$ cat src/rtl/m_div_sequencer.sv
// m_div_sequencer: multi-cycle RV32M DIV/DIVU/REM/REMU controller using a restoring shift-subtract datapath.
// Optional result reuse of the last computed operands when DIV_RESULT_REUSE_EN is defined.
module m_div_sequencer #(
    parameter int XLEN = 32
) (
    input  logic            clk,
    input  logic            rst_n,
    input  logic            req_valid_i,
    output logic            req_ready_o,
    input  logic [1:0]      op_i,
    input  logic [XLEN-1:0] dividend_i,
    input  logic [XLEN-1:0] divisor_i,
    input  logic            flush_i,
    output logic            busy_o,
    output logic            res_valid_o,
    output logic [XLEN-1:0] res_o
);
    localparam int CW = $clog2(XLEN) + 1;
    typedef enum logic [1:0] {IDLE, CALC, FIX, DONE} state_t;
    state_t          state;
    logic [CW-1:0]   cnt;
    logic [XLEN:0]   rem;
    logic [XLEN-1:0] quo, dvs;
    logic            op_rem, q_neg, r_neg;
    logic            sgn, a_neg, b_neg, div_zero, ovf, accept, hit, ge;
    logic [XLEN-1:0] a_abs, b_abs, q_fix, r_fix, hit_q, hit_r;
    logic [XLEN:0]   rem_sh, rem_nx;
    assign req_ready_o = (state == IDLE) & ~flush_i;
    assign busy_o      = (state == CALC) | (state == FIX);
    assign res_valid_o = (state == DONE);
    assign accept      = req_valid_i & req_ready_o;
    assign sgn         = ~op_i[0];
    assign a_neg       = sgn & dividend_i[XLEN-1];
    assign b_neg       = sgn & divisor_i[XLEN-1];
    assign a_abs       = a_neg ? -dividend_i : dividend_i;
    assign b_abs       = b_neg ? -divisor_i : divisor_i;
    assign div_zero    = (divisor_i == '0);
    assign ovf         = sgn & (dividend_i == {1'b1, {(XLEN-1){1'b0}}}) & (&divisor_i);
    assign rem_sh      = {rem[XLEN-1:0], quo[XLEN-1]};
    assign ge          = rem_sh >= {1'b0, dvs};
    assign rem_nx      = ge ? rem_sh - {1'b0, dvs} : rem_sh;
    assign q_fix       = q_neg ? -quo : quo;
    assign r_fix       = r_neg ? -rem[XLEN-1:0] : rem[XLEN-1:0];
`ifdef DIV_RESULT_REUSE_EN
    logic [XLEN-1:0] last_a, last_b;
    logic            last_u, reuse_vld;
    assign hit = reuse_vld & (dividend_i == last_a) & (divisor_i == last_b) & (op_i[0] == last_u);
    always_ff @(posedge clk or negedge rst_n) begin
        if (!rst_n) begin
            reuse_vld <= 1'b0;
            last_a    <= '0;
            last_b    <= '0;
            last_u    <= 1'b0;
            hit_q     <= '0;
            hit_r     <= '0;
        end else if (flush_i) begin
            if (busy_o) reuse_vld <= 1'b0;
        end else if (state == FIX) begin
            reuse_vld <= 1'b1;
            hit_q     <= q_fix;
            hit_r     <= r_fix;
        end else if (accept & ~div_zero & ~ovf & ~hit) begin
            reuse_vld <= 1'b0;
            last_a    <= dividend_i;
            last_b    <= divisor_i;
            last_u    <= op_i[0];
        end
    end
`else
    assign hit   = 1'b0;
    assign hit_q = '0;
    assign hit_r = '0;
`endif
    always_ff @(posedge clk or negedge rst_n) begin
        if (!rst_n) begin
            state  <= IDLE;
            cnt    <= '0;
            rem    <= '0;
            quo    <= '0;
            dvs    <= '0;
            op_rem <= 1'b0;
            q_neg  <= 1'b0;
            r_neg  <= 1'b0;
            res_o  <= '0;
        end else if (flush_i) begin
            state <= IDLE;
        end else begin
            case (state)
                IDLE: if (accept) begin
                    op_rem <= op_i[1];
                    if (div_zero) begin
                        res_o <= op_i[1] ? dividend_i : '1;
                        state <= DONE;
                    end else if (ovf) begin
                        res_o <= op_i[1] ? '0 : dividend_i;
                        state <= DONE;
                    end else if (hit) begin
                        res_o <= op_i[1] ? hit_r : hit_q;
                        state <= DONE;
                    end else begin
                        rem   <= '0;
                        quo   <= a_abs;
                        dvs   <= b_abs;
                        q_neg <= a_neg ^ b_neg;
                        r_neg <= a_neg;
                        cnt   <= CW'(XLEN - 1);
                        state <= CALC;
                    end
                end
                CALC: begin
                    rem <= rem_nx;
                    quo <= {quo[XLEN-2:0], ge};
                    cnt <= cnt - 1'b1;
                    if (cnt == '0) state <= FIX;
                end
                FIX: begin
                    res_o <= op_rem ? r_fix : q_fix;
                    state <= DONE;
                end
                default: state <= IDLE;
            endcase
        end
    end
endmodule

$ cat config.mk
export PLATFORM = ihp-sg13g2
export DESIGN_NAME = m_div_sequencer
export DESIGN_NICKNAME = d
export VERILOG_FILES = /design/src/rtl/m_div_sequencer.sv
export SDC_FILE = /design/constraint.sdc
export NUM_CORES = 1
export LEC_CHECK = 0
export BUFFER_PORTS_ARGS = -buffer_cell sg13g2_buf_2
export CORE_MARGIN = 24
export CORE_UTILIZATION = 40
export CTS_CLUSTER_DIAMETER = 200
export DETAILED_ROUTE_END_ITERATION = 10
export PLACE_DENSITY = 0.66
export SYNTH_ARGS = -nofsm -noshare
export SYNTH_HDL_FRONTEND = slang
export SYNTH_SLANG_ARGS = --single-unit
$ cat constraint.sdc
create_clock -name clk -period 3.4 [get_ports clk]
set_input_delay 0 -clock clk [delete_from_list [all_inputs] [get_ports clk]]
set_output_delay 0 -clock clk [all_outputs]
set_load 0.05 [all_outputs]
==> impl_summary.md, run 1 <==
Run status
The flow ran to the end, but the final reports show violations. The final reports fail on fanout limit.

Power
The cell area power density is 237 nW/um2. After layout, the design draws a total of 5610 uW. In this run the static leakage power is 1.70 uW.

Across the VDD grid, the largest voltage drop is 4910 uV.

Final layout
The total non-filler cell area in the finished layout is 23600 um2. The share of the core filled with cells is 48.6%. From synthesis to final layout, the design area changed by 19.7%.

The share of cells above drive strength 1 is 10.3%. The filler cells instantiated in the layout total 2931. For this run, the post-layout net count is 1831. The top cell types in the final layout, fill and taps aside, are o21ai_1 (222), nand2_1 (206), nor2_1 (170). Leaving out fill and tap cells, the most frequent cell in the layout is o21ai_1.

The number of antenna diodes is 0.

Placement
The quantity of I/O buffers inserted on ports is 104. Timing analysis after detailed placement gives a worst setup slack of 0.180 ns. The area after detailed placement is 20700 um2. Routability-driven placement finished with a final weighted congestion of 0.527. The detailed placer's ending HPWL is 33900 um.

Synth
The per-instance average area after synthesis is 13.0 um2. After technology mapping, the gate count stands at 1514. The number of register bits inferred by synthesis is 139. The share of synthesized area in the top cell type comes to 34.5%. Yosys attributes the largest share of cell area to dfrbpq_1 (34%), o21ai_1 (10%), xnor2_1 (9.1%).

After synthesis, flip-flops and latches occupy 34.5% of the total area. The post-synth design cell area is 19700 um2. The count of cell types in the netlist is 32. The cell type with the highest aggregate area in the netlist is dfrbpq_1. The leading register cell type out of synthesis is dfrbpq_1. The number of nets in the synthesized netlist is 1584. The number of warnings reported in the yosys synthesis log is 1.

Die
The number of I/O pins is 105. The core region is 48600 um2. The die outline height is 270 um.

The floorplan step set the die width to 270 um. The initial utilization of the core area, before any placement, comes to 40.6%. The die covers 73000 um2. The number of tap instances is 0. The number of rows created at floorplan is 58.

Clock tree
The clock edge transition at the registers on the reported setup and hold paths is 0.03 ns. At the later pin of the worst-skew pair, clock insertion delay measures 0.37 ns. The TritonCTS clock tree is done. The total clock sinks is 139. Clock tree synthesis selected as its root buffer the cell buf_8.

The H-tree was split into 5 levels. The longest clock path from root to sink contains 3 buffers. The total clock buffers created by CTS is 49.

STA
The shortest clock period the worst path allows after layout is 3.17 ns. The max-fanout violation count is 1. The final clock skew is 0.00949 ns.

For the pin with the worst max-slew slack, the measured transition is 0.445 ns. The number of failing hold endpoints at the final stage is 0. The least setup slack across all paths after layout is 0.231 ns. For this run, the top clock speed supported by timing is 0.316 GHz. Setup repair after global routing could not meet its margin everywhere.

The number of slew-limit violations in the final report is 0. Measured against its own limit, the worst slew margin works out to 82.3%. Setup violations remaining at the end of the flow were counted as 0. The share of the clock period used by the worst path after layout is 93.2%.

Flow run
Across the run, the number of max-cap violations was 0.

Critical path
The delay of the slowest critical-path stage is 0.37 ns. The worst setup path is captured at a register. The slowest stage of the critical path belongs to the cell dlygate4sd3_1. The largest driver fanout on the critical path is 8. The worst setup path is of the input pin to register kind. The startpoint type of the worst setup path is an input pin. STA puts the critical path data required time at 3.65 ns. Walking the worst path, the cells encountered are dlygate4sd3_1, buf_2, or4_1, nor4_2, nand4_1, nor4_2, nand4_1, buf_2, nor4_2, nand4_1, nor4_2, nand4_1, or2_1, nor3_2, a22oi_1, and3_2, buf_1, nand3_1, dlygate4sd3_1, o21ai_1.

The critical path arrival is 3.42 ns.

Drt
The final layout contains routed wiring with a total length of 42800 um. The post-detailed-route count of antenna-violating nets is 0. The routed layout has 10600 vias.

After detailed routing, the average wire length per cell comes to 24.2 um. The detail-routed via count per cell is 5.98. In this run, the number of DRC markers left after iteration 0 of detailed routing was 517.

The first detailed-routing pass ran for 5 iterations. In the routed design, unresolved DRC markers number 0.

Global routing
The number of antenna violations at the first check in global routing is 0. The global-route congestion overflow total is 0. The first global-routing pass estimated 67600 um of wire. Across every metal layer, demand over resource in global routing totals 7.74%. The number of global-route vias before repair came to 10700. Entering global routing, the biggest net connects 17 pins.

Hold path
The type of the worst min-delay path is input pin to asynchronous set/reset pin.
critical path: cells and delay by family:
kind,cells,cell delay (ns)
and+or+nand+nor,13,2.11
AOI/OAI and AO/OA,2,0.20
buffers and inverters,5,1.10
kinds of logic (layout without fill, tap and decap cells):
kind of cell / after synthesis / count (layout) / synth area share (%)
buf+inv: 188 / 444 / 6.87
flops: 139 / 139 / 34.5
compound gates: 380 / 380 / 18.0
simple gates: 616 / 616 / 26.5
xor+xnor: 180 / 180 / 13.2
mux: 11 / 11 / 1.01
path summary, 6_finish.rpt:
| check | start | depth (start not counted) | slack [ns] | endpoint |
|---|---|---|---|---|
| min reg2reg | res_o[0]$_DFFE_PN0P_ | 2 | 0.28 | res_o[0]$_DFFE_PN0P_ |
| max reg2reg | dvs[5]$_DFFE_PN0P_ | 17 | 0.24 | rem[30]$_DFFE_PN0P_ |
| max | divisor_i[1] | 20 | 0.23 | dvs[31]$_DFFE_PN0P_ |
| max in group asynchronous | rst_n | 5 | 2.50 | cnt[4]$_DFFE_PN0P_ |
| min in group clk | flush_i | 3 | 0.19 | state[1]$_DFFE_PN0P_ |
| min | rst_n | 2 | 0.06 | rem[23]$_DFFE_PN0P_ |
state kept, by name, summed over array words and instances, names as in the netlist:
signal  cells
rem        32
state       2
quo        32
r_neg       1
op_rem      1
cnt         6
dvs        32
res_o      32
q_neg       1
what timing repair did:
item | CTS | global route
endpoints found under the hold margin | 98 | 0
setup endpoints to repair | 0 | 61
gates resized for setup | 0 | 5
setup buffers | 0 | 3
hold buffers | 78 | 0
layer usage:
| layer | vias to the layer above | global-route usage [%] | wire [um] | part of all wire (%) |
|---|---|---|---|---|
| Metal2 | 4745 | 18.0 | 21300 | 50 |
| Metal4 | 0 | 0 | 1080 | 2.5 |
| Metal1 | 5635 | - | - | - |
| Metal3 | 213 | 13.4 | 20400 | 48 |
| Metal5 | - | 0 | 0 | 0 |
layout make-up:
type                    count  area (um2)  share of cell area (%)
inverters                  54         294                    1.24
repair buffers            330        3340                    14.1
clock inverters            11        59.9                   0.253
flip-flops and latches    139        6810                    28.8
clock buffers              49        1500                    6.37
multi-input cells        1187       11600                    49.2
cell usage after synthesis (14+ instances only):
library cell    n
inv_1          54
nor4_1         21
nand2b_1       51
nor2_1        170
xnor2_1       124
xor2_1         56
o21ai_1       222
nand4_1        20
nand2_1       206
nor2b_1        29
a21oi_1       133
nor3_1         35
dfrbpq_1      139
buf_1         101
or2_1          14
nand3_1        19
buf_2          29
stage by stage:
stage	hold WS (ns)	cells	TNS, ns
2_1_floorplan	0.0970	1514	0
3_3_place_gp	0.192	1629	0
3_5_place_dp	0.197	1629	0
4_1_cts	0.0680	1767	0
5_1_grt	0.0795	1770	-0.0471
6_report	0.0639	1770	0
power by group:
group / internal (uW) / switching, uW / total [uW]
Sequential: 2430 / 152 / 2590
Combinational: 448 / 556 / 1000
Clock: 1400 / 612 / 2020
Total: 4290 / 1320 / 5610
No activity file was read; power rests on OpenSTA's default activity.
==> run 2: changes to the inputs <==
--- a/config.mk
+++ b/config.mk
@@ -5,12 +5,12 @@
 export SDC_FILE = /design/constraint.sdc
 export NUM_CORES = 1
 export LEC_CHECK = 0
-export BUFFER_PORTS_ARGS = -buffer_cell sg13g2_buf_2
 export CORE_MARGIN = 24
 export CORE_UTILIZATION = 40
 export CTS_CLUSTER_DIAMETER = 200
 export DETAILED_ROUTE_END_ITERATION = 10
-export PLACE_DENSITY = 0.66
+export DONT_BUFFER_PORTS = 1
+export PLACE_DENSITY = 0.63
 export SYNTH_ARGS = -nofsm -noshare
 export SYNTH_HDL_FRONTEND = slang
 export SYNTH_SLANG_ARGS = --single-unit
==> impl_summary.md, run 2 (synthesis results as in run 1) <==
Die
The core area came to 48600 um2 (unchanged). The starting density of the core is 40.6% (unchanged). The number of rows created at floorplan is 58 (unchanged). The total die area is 73000 um2 (unchanged). The die outline height is 270 um (unchanged). The number of I/O pins is 105 (unchanged). The horizontal extent of the die is 270 um (unchanged).

The number of tap instances is 0 (unchanged).

Clock tree
The buffer type at the clock tree root was buf_8 (unchanged). The total clock buffers created by CTS is 49 (unchanged). The depth of the CTS H-tree is 5 (unchanged). The buffer depth of the longest clock path came to 3 (unchanged). The TritonCTS clock tree is done (unchanged). The total clock sinks was 139 (unchanged). The clock latency reported for the late side of the worst-skew pair was 0.38 ns (was 0.37 ns).

The clock edge transition at the registers on the reported setup and hold paths is 0.02 ns (was 0.03 ns).

STA
The setup violation total in the final timing report came to 0 (unchanged). The final clock skew is 0.0118 ns (was 0.00949 ns). The share of the clock period used by the worst path after layout came to 94.1% (was 93.2%). The number of failing hold endpoints at the final stage came to 0 (unchanged). The transition time at the pin with the least slew margin came to 0.498 ns (was 0.445 ns). The number of slew-limit violations in the final report is 0 (unchanged). The max-fanout violation count is 1 (unchanged). The least setup slack across all paths after layout came to 0.202 ns (was 0.231 ns). The headroom to the max-slew limit is 80.1% (was 82.3%). The fmax was 0.313 GHz (was 0.316 GHz). The sum of negative setup slack is 0 ns (unchanged). Unrepaired setup endpoints after global routing: no (was yes). The shortest clock period the worst path allows after layout is 3.20 ns (was 3.17 ns).

Flow run
The number of violations of the max-capacitance limit is 0 (unchanged).

Global routing
The number of global-route vias before repair came to 10100 (was 10700). The pin count of the biggest net entering global routing was 111 (was 17). The number of antenna violations at the first check in global routing is 2 (was 0). The global-route total usage across every layer is 8.05% (was 7.74%). The first-pass GRT wire length is 68500 um (was 67600 um). The global-route congestion overflow total is 0 (unchanged).

Drt
The number of iterations in the first detailed-routing pass was 4 (was 5). The detail-routed via count per cell is 6.17 (was 5.98). The average detailed-routed wire length per instance is 27.1 um (was 24.2 um). The Metal3 layer wire length in the routed design is 22300 um (was 20400 um).

The sum of routed wire segments on Metal2 is 22200 um (was 21300 um). The detailed-route wire length is 46300 um (was 42800 um). The post-detailed-route count of antenna-violating nets is 0 (unchanged). The total DRC errors in the routed layout is 0 (unchanged).

The highest layer used for signal routing is Metal5 (was Metal4). The total vias in the final route is 10600 (about the same). The Metal4 layer wire length in the routed design came to 1800 um (was 1080 um). The first-iteration detailed-routing DRC count is 493 (was 517).

Hold path
The type of the worst min-delay path is input pin to register (was input pin to asynchronous set/reset pin).

Final layout
The multi-input gate area in the final layout is 11600 um2 (about the same). The total area of sequential cells is 6810 um2 (unchanged). The most common library cell in the layout ignoring fill and taps is o21ai_1 (unchanged). The share of cells above drive strength 1 is 5.04% (was 10.3%). The layout-stage area growth over the synthesis result was 18.5% (was 19.7%). The final layout net count is 1767 (was 1831).

The filler cell count was 2914 (was 2931). Most used cells in the layout excluding fill and tap cells: o21ai_1 (222), nand2_1 (206), nor2_1 (170) (unchanged).

Placement
The placer congestion estimate is 0.528 (was 0.527). The detailed placer's ending HPWL is 32900 um (was 33900 um). The quantity of I/O buffers inserted on ports is 0 (was 104). The worst setup timing slack at the placement stage was 0.0541 ns (was 0.180 ns).

Critical path
The critical path class is register to register (was input pin to register). The startpoint type of the worst setup path is a register (was input pin). The largest driver fanout on the critical path was 6 (was 8). The data required time at the worst endpoint is 3.65 ns (about the same). The category of the worst setup path capture point is a register (unchanged). The critical path arrival is 3.44 ns (was 3.42 ns).

Run status
Failing checks: fanout limit (unchanged). Run status: complete, but fails checks (unchanged).

Power
The cell area power density is 240 nW/um2 (was 237 nW/um2). The maximum vdd ir drop is 5340 uV (was 4910 uV). The leakage dissipation is 1.71 uW (was 1.70 uW).
[run 2: cell types whose count changed in the layout (fill, tap and decap cells not counted)]
cell,before,now
antennanp,0,6
buf_1,135,140
buf_2,113,8
buf_4,4,3
buf_8,33,42
dlygate4sd3_1,78,106
nor3_1,35,34
nor3_2,1,2
[run 2: metrics by stage]
stage | util (%) | area [um2] | hold WS, ns | cells | total power [uW]
floorplan | - | 19700 | 0.0970 | 1514 | 3260
global placement | 40.7 | 19800 | 0.0658 | 1505 | 3450
detailed placement | 40.7 | 19800 | 0.0664 | 1505 | 3470
CTS | 47.4 | 23000 | 0.00699 | 1670 | 5630
global route | 48.1 | 23400 | 0.0391 | 1712 | 5860
finish | 48.1 | 23400 | 0.0132 | 1712 | 5630
[run 2: repair_timing]
item                       4_1_cts  5_1_grt
setup buffers                    0        9
hold endpoints to repair       220        1
hold buffers                   105        1
resized for setup                0        6
setup endpoints to repair        0      128
[run 2: power breakdown]
| part | internal [uW] | switching [uW] |
|---|---|---|
| Clock | 1400 | 608 |
| Combinational | 470 | 556 |
| Sequential | 2430 | 152 |
| Total | 4310 | 1320 |
[run 2: layout make-up]
type / count / area share (%)
flip-flops and latches: 139 / 29.1
multi-input cells: 1187 / 49.7
clock inverters: 11 / 0.256
diodes: 6 / 0.140
inverters: 54 / 1.26
repair buffers: 266 / 13.1
clock buffers: 49 / 6.43
[run 2: critical path, cell delays in order (launching register included)]
cell and delay, ns:
dfrbpq_1 0.26, nand2b_1 0.11, nand4_1 0.12, nor4_1 0.25
a221oi_1 0.14, a21oi_1 0.20, nor4_2 0.14, nor4_2 0.24
nor4_1 0.12, or3_1 0.22, a221oi_1 0.24, nor4_1 0.12
or4_1 0.23, a21o_1 0.18, a21o_1 0.15, and3_1 0.10
nor4_1 0.14, nand3b_1 0.10
[run 2: path summary, 6_finish.rpt]
kind                       cells past startpoint                from                   to  slack (ns)
max                                           17  rem[3]$_DFFE_PN0P_  rem[30]$_DFFE_PN0P_        0.20
min                                            6      dividend_i[26]  quo[28]$_DFFE_PN0P_        0.01
min in group asynchronous                      2               rst_n  dvs[17]$_DFFE_PN0P_        0.36
max in group asynchronous                      6               rst_n  rem[23]$_DFFE_PN0P_        2.20
max reg2reg                                   17  rem[3]$_DFFE_PN0P_  rem[30]$_DFFE_PN0P_        0.20
min reg2reg                                    2  quo[9]$_DFFE_PN0P_   quo[9]$_DFFE_PN0P_        0.29
[run 2: metal layers]
metal	vias up	track usage, %
Metal5	-	0
Metal2	4786	18.4
Metal4	6	0.266
Metal3	247	14.0
Metal1	5521	-
==> run 3: changes to the inputs <==
==> constraint.sdc (replaced) <==
create_clock -name clk -period 3.7 [get_ports clk]
set_input_delay 0 -clock clk [delete_from_list [all_inputs] [get_ports clk]]
set_output_delay 0 -clock clk [all_outputs]
set_load 0.05 [all_outputs]
==> impl_summary.md, run 3 (synthesis results as in run 1) <==
Run status
Run status: complete, but fails checks (unchanged). Failing checks: fanout limit (unchanged).

Drt
The post-detailed-route count of antenna-violating nets came to 0 (unchanged). The first-iteration detailed-routing DRC count is 501 (was 493). The highest layer used for signal routing is Metal4 (was Metal5). The detailed-route wire length is 45900 um (was 46300 um). The sum of routed wire segments on Metal2 is 22300 um (was 22200 um). The total vias in the final route is 10400 (was 10600).

The average detailed-routed wire length per instance is 27.1 um (about the same). The Metal4 layer wire length in the routed design is 1470 um (was 1800 um). The total DRC errors in the routed layout is 0 (unchanged). The Metal3 layer wire length in the routed design came to 22100 um (was 22300 um). The number of iterations in the first detailed-routing pass is 5 (was 4). The detail-routed via count per cell is 6.17 (about the same).

Critical path
The critical path arrival was 3.71 ns (was 3.44 ns). The worst reg2reg path depth is 19 (was 17). The delay of the slowest critical-path stage came to 0.44 ns (was 0.26 ns). The startpoint type of the worst setup path is an input pin (was register). The critical path class is input pin to register (was register to register). The data required time at the worst endpoint is 3.95 ns (was 3.65 ns). The category of the worst setup path capture point is a register (unchanged).

The slowest cell on the critical path is dlygate4sd3_1 (was dfrbpq_1). The largest driver fanout on the critical path is 8 (was 6). Cells along the critical path: dlygate4sd3_1, or4_1, nor4_2, nand4_1, nor4_2, nand4_1, buf_2, nor4_2, nand4_1, nor4_2, nand4_1, or2_1, nor3_2, a22oi_1, and3_2, buf_2, buf_1, nand3_1, dlygate4sd3_1, o21ai_1 (was nand2b_1, nand4_1, nor4_1, a221oi_1, a21oi_1, nor4_2, nor4_2, nor4_1, or3_1, a221oi_1, nor4_1, or4_1, a21o_1, a21o_1, and3_1, nor4_1, nand3b_1).

Die
The number of I/O pins is 105 (unchanged). The horizontal extent of the die is 270 um (unchanged). The die outline height is 270 um (unchanged).

The number of rows created at floorplan came to 58 (unchanged). The number of tap instances is 0 (unchanged). The core area is 48600 um2 (unchanged). The total die area is 73000 um2 (unchanged).

The starting density of the core is 40.6% (unchanged).

Final layout
The final layout net count was 1749 (was 1767). The share of the core filled with cells came to 47.3% (was 48.1%). Most used cells in the layout excluding fill and tap cells: o21ai_1 (222), nand2_1 (206), nor2_1 (170) (unchanged).

The share of cells above drive strength 1 is 4.15% (was 5.04%). The final instance count without filler cells is 1692 (was 1712). The layout-stage area growth over the synthesis result was 16.4% (was 18.5%). The total non-filler cell area in the finished layout is 23000 um2 (was 23400 um2). The most common library cell in the layout ignoring fill and taps is o21ai_1 (unchanged).

Global routing
The number of global-route vias before repair is 10400 (was 10100). The number of antenna violations at the first check in global routing is 1 (was 2). The pin count of the biggest net entering global routing is 50 (was 111). The global-route congestion overflow total came to 0 (unchanged). The first-pass GRT wire length is 69700 um (was 68500 um). The global-route total usage across every layer is 8.15% (was 8.05%).

STA
The max-fanout violation count is 1 (unchanged). The setup violation total in the final timing report came to 0 (unchanged). The final clock skew is 0.0104 ns (was 0.0118 ns). The sum of negative setup slack came to 0 ns (unchanged). The fmax is 0.289 GHz. The worst path uses 93.5% of the clock period. Subtracting the final worst setup slack from the clock period gives 3.46 ns. The headroom to the max-slew limit is 80.8% (was 80.1%).

The number of slew-limit violations in the final report is 0 (unchanged). The number of failing hold endpoints at the final stage is 0 (unchanged). The transition time at the pin with the least slew margin is 0.482 ns (was 0.498 ns). The least setup slack across all paths after layout came to 0.242 ns (was 0.202 ns).

Placement
The quantity of I/O buffers inserted on ports was 0 (unchanged). The area after detailed placement came to 19600 um2 (was 19800 um2). The placer congestion estimate is 0.520 (was 0.528). The detailed placer's ending HPWL is 32700 um (was 32900 um). The number of cells after detailed placement was 1498 (was 1505).

The worst setup timing slack at the placement stage is 0.310 ns (was 0.0541 ns).

Flow run
The number of violations of the max-capacitance limit is 0 (unchanged).

Clock tree
The buffer type at the clock tree root is buf_8 (unchanged). The total clock sinks is 139 (unchanged). The buffer depth of the longest clock path is 3 (unchanged). The clock latency reported for the late side of the worst-skew pair is 0.38 ns (about the same). The clock edge transition at the registers on the reported setup and hold paths is 0.03 ns (was 0.02 ns).

The TritonCTS clock tree is done (unchanged). The depth of the CTS H-tree came to 5 (unchanged). The total clock buffers created by CTS is 49 (unchanged).

Hold path
The type of the worst min-delay path is input pin to register (unchanged). The worst hold path cell count is 5 (was 6).

Power
The leakage dissipation is 1.74 uW (was 1.71 uW). The maximum vdd ir drop is 4160 uV (was 5340 uV). The cell area power density is 225 nW/um2 (was 240 nW/um2).
-- run 3: what timing repair did --
action | in CTS | in global routing
endpoints found under the setup margin | 0 | 27
hold buffers | 99 | 0
hold endpoints to repair | 159 | 0
setup buffers | 0 | 8
resized for setup | 0 | 1
-- run 3: worst max-delay path, delay by kind of cell --
| kind | cells | cell delay (ns) |
|---|---|---|
| AND/OR/NAND/NOR | 13 | 2.25 |
| AO/OA/AOI/OAI | 2 | 0.21 |
| buffers and inverters | 5 | 1.23 |
-- run 3: final cells by class --
cell class | instances | area [um2]
Clock inverter | 11 | 59.9
Fill cell | 2898 | 25600
Inverter | 54 | 294
Sequential cell | 139 | 6810
Clock buffer | 49 | 1500
Timing Repair Buffer | 248 | 2710
Antenna cell | 4 | 21.8
Multi-Input combinational cell | 1187 | 11600
-- run 3: metal layers --
| metal | global-route usage (%) | up-vias |
|---|---|---|
| Metal5 | 0 | - |
| Metal3 | 14.3 | 202 |
| Metal1 | - | 5497 |
| Metal4 | 0.301 | 0 |
| Metal2 | 18.4 | 4739 |
-- run 3: worst paths after layout --
kind / startpoint / endpoint / slack (ns)
min in group asynchronous: rst_n / res_o[21]$_DFFE_PN0P_ / 0.27
setup reg to reg: dvs[5]$_DFFE_PN0P_ / rem[6]$_DFFE_PN0P_ / 0.49
hold / removal: divisor_i[31] / dvs[7]$_DFFE_PN0P_ / 0.02
max in group asynchronous: rst_n / dvs[2]$_DFFE_PN0P_ / 2.59
hold reg to reg: quo[9]$_DFFE_PN0P_ / quo[9]$_DFFE_PN0P_ / 0.29
setup / recovery: divisor_i[0] / dvs[31]$_DFFE_PN0P_ / 0.24
-- run 3: metrics by stage --
step,hold WS [ns],power [uW]
6_report,0.0188,5170
5_1_grt,0.0355,5390
4_1_cts,0.00287,5170
3_5_place_dp,0.0657,3180
3_3_place_gp,0.0650,3160
2_1_floorplan,0.0970,3000
-- run 3: report_power, final --
group | switching (uW) | internal (uW)
clock network | 574 | 1290
logic | 510 | 412
registers | 142 | 2240
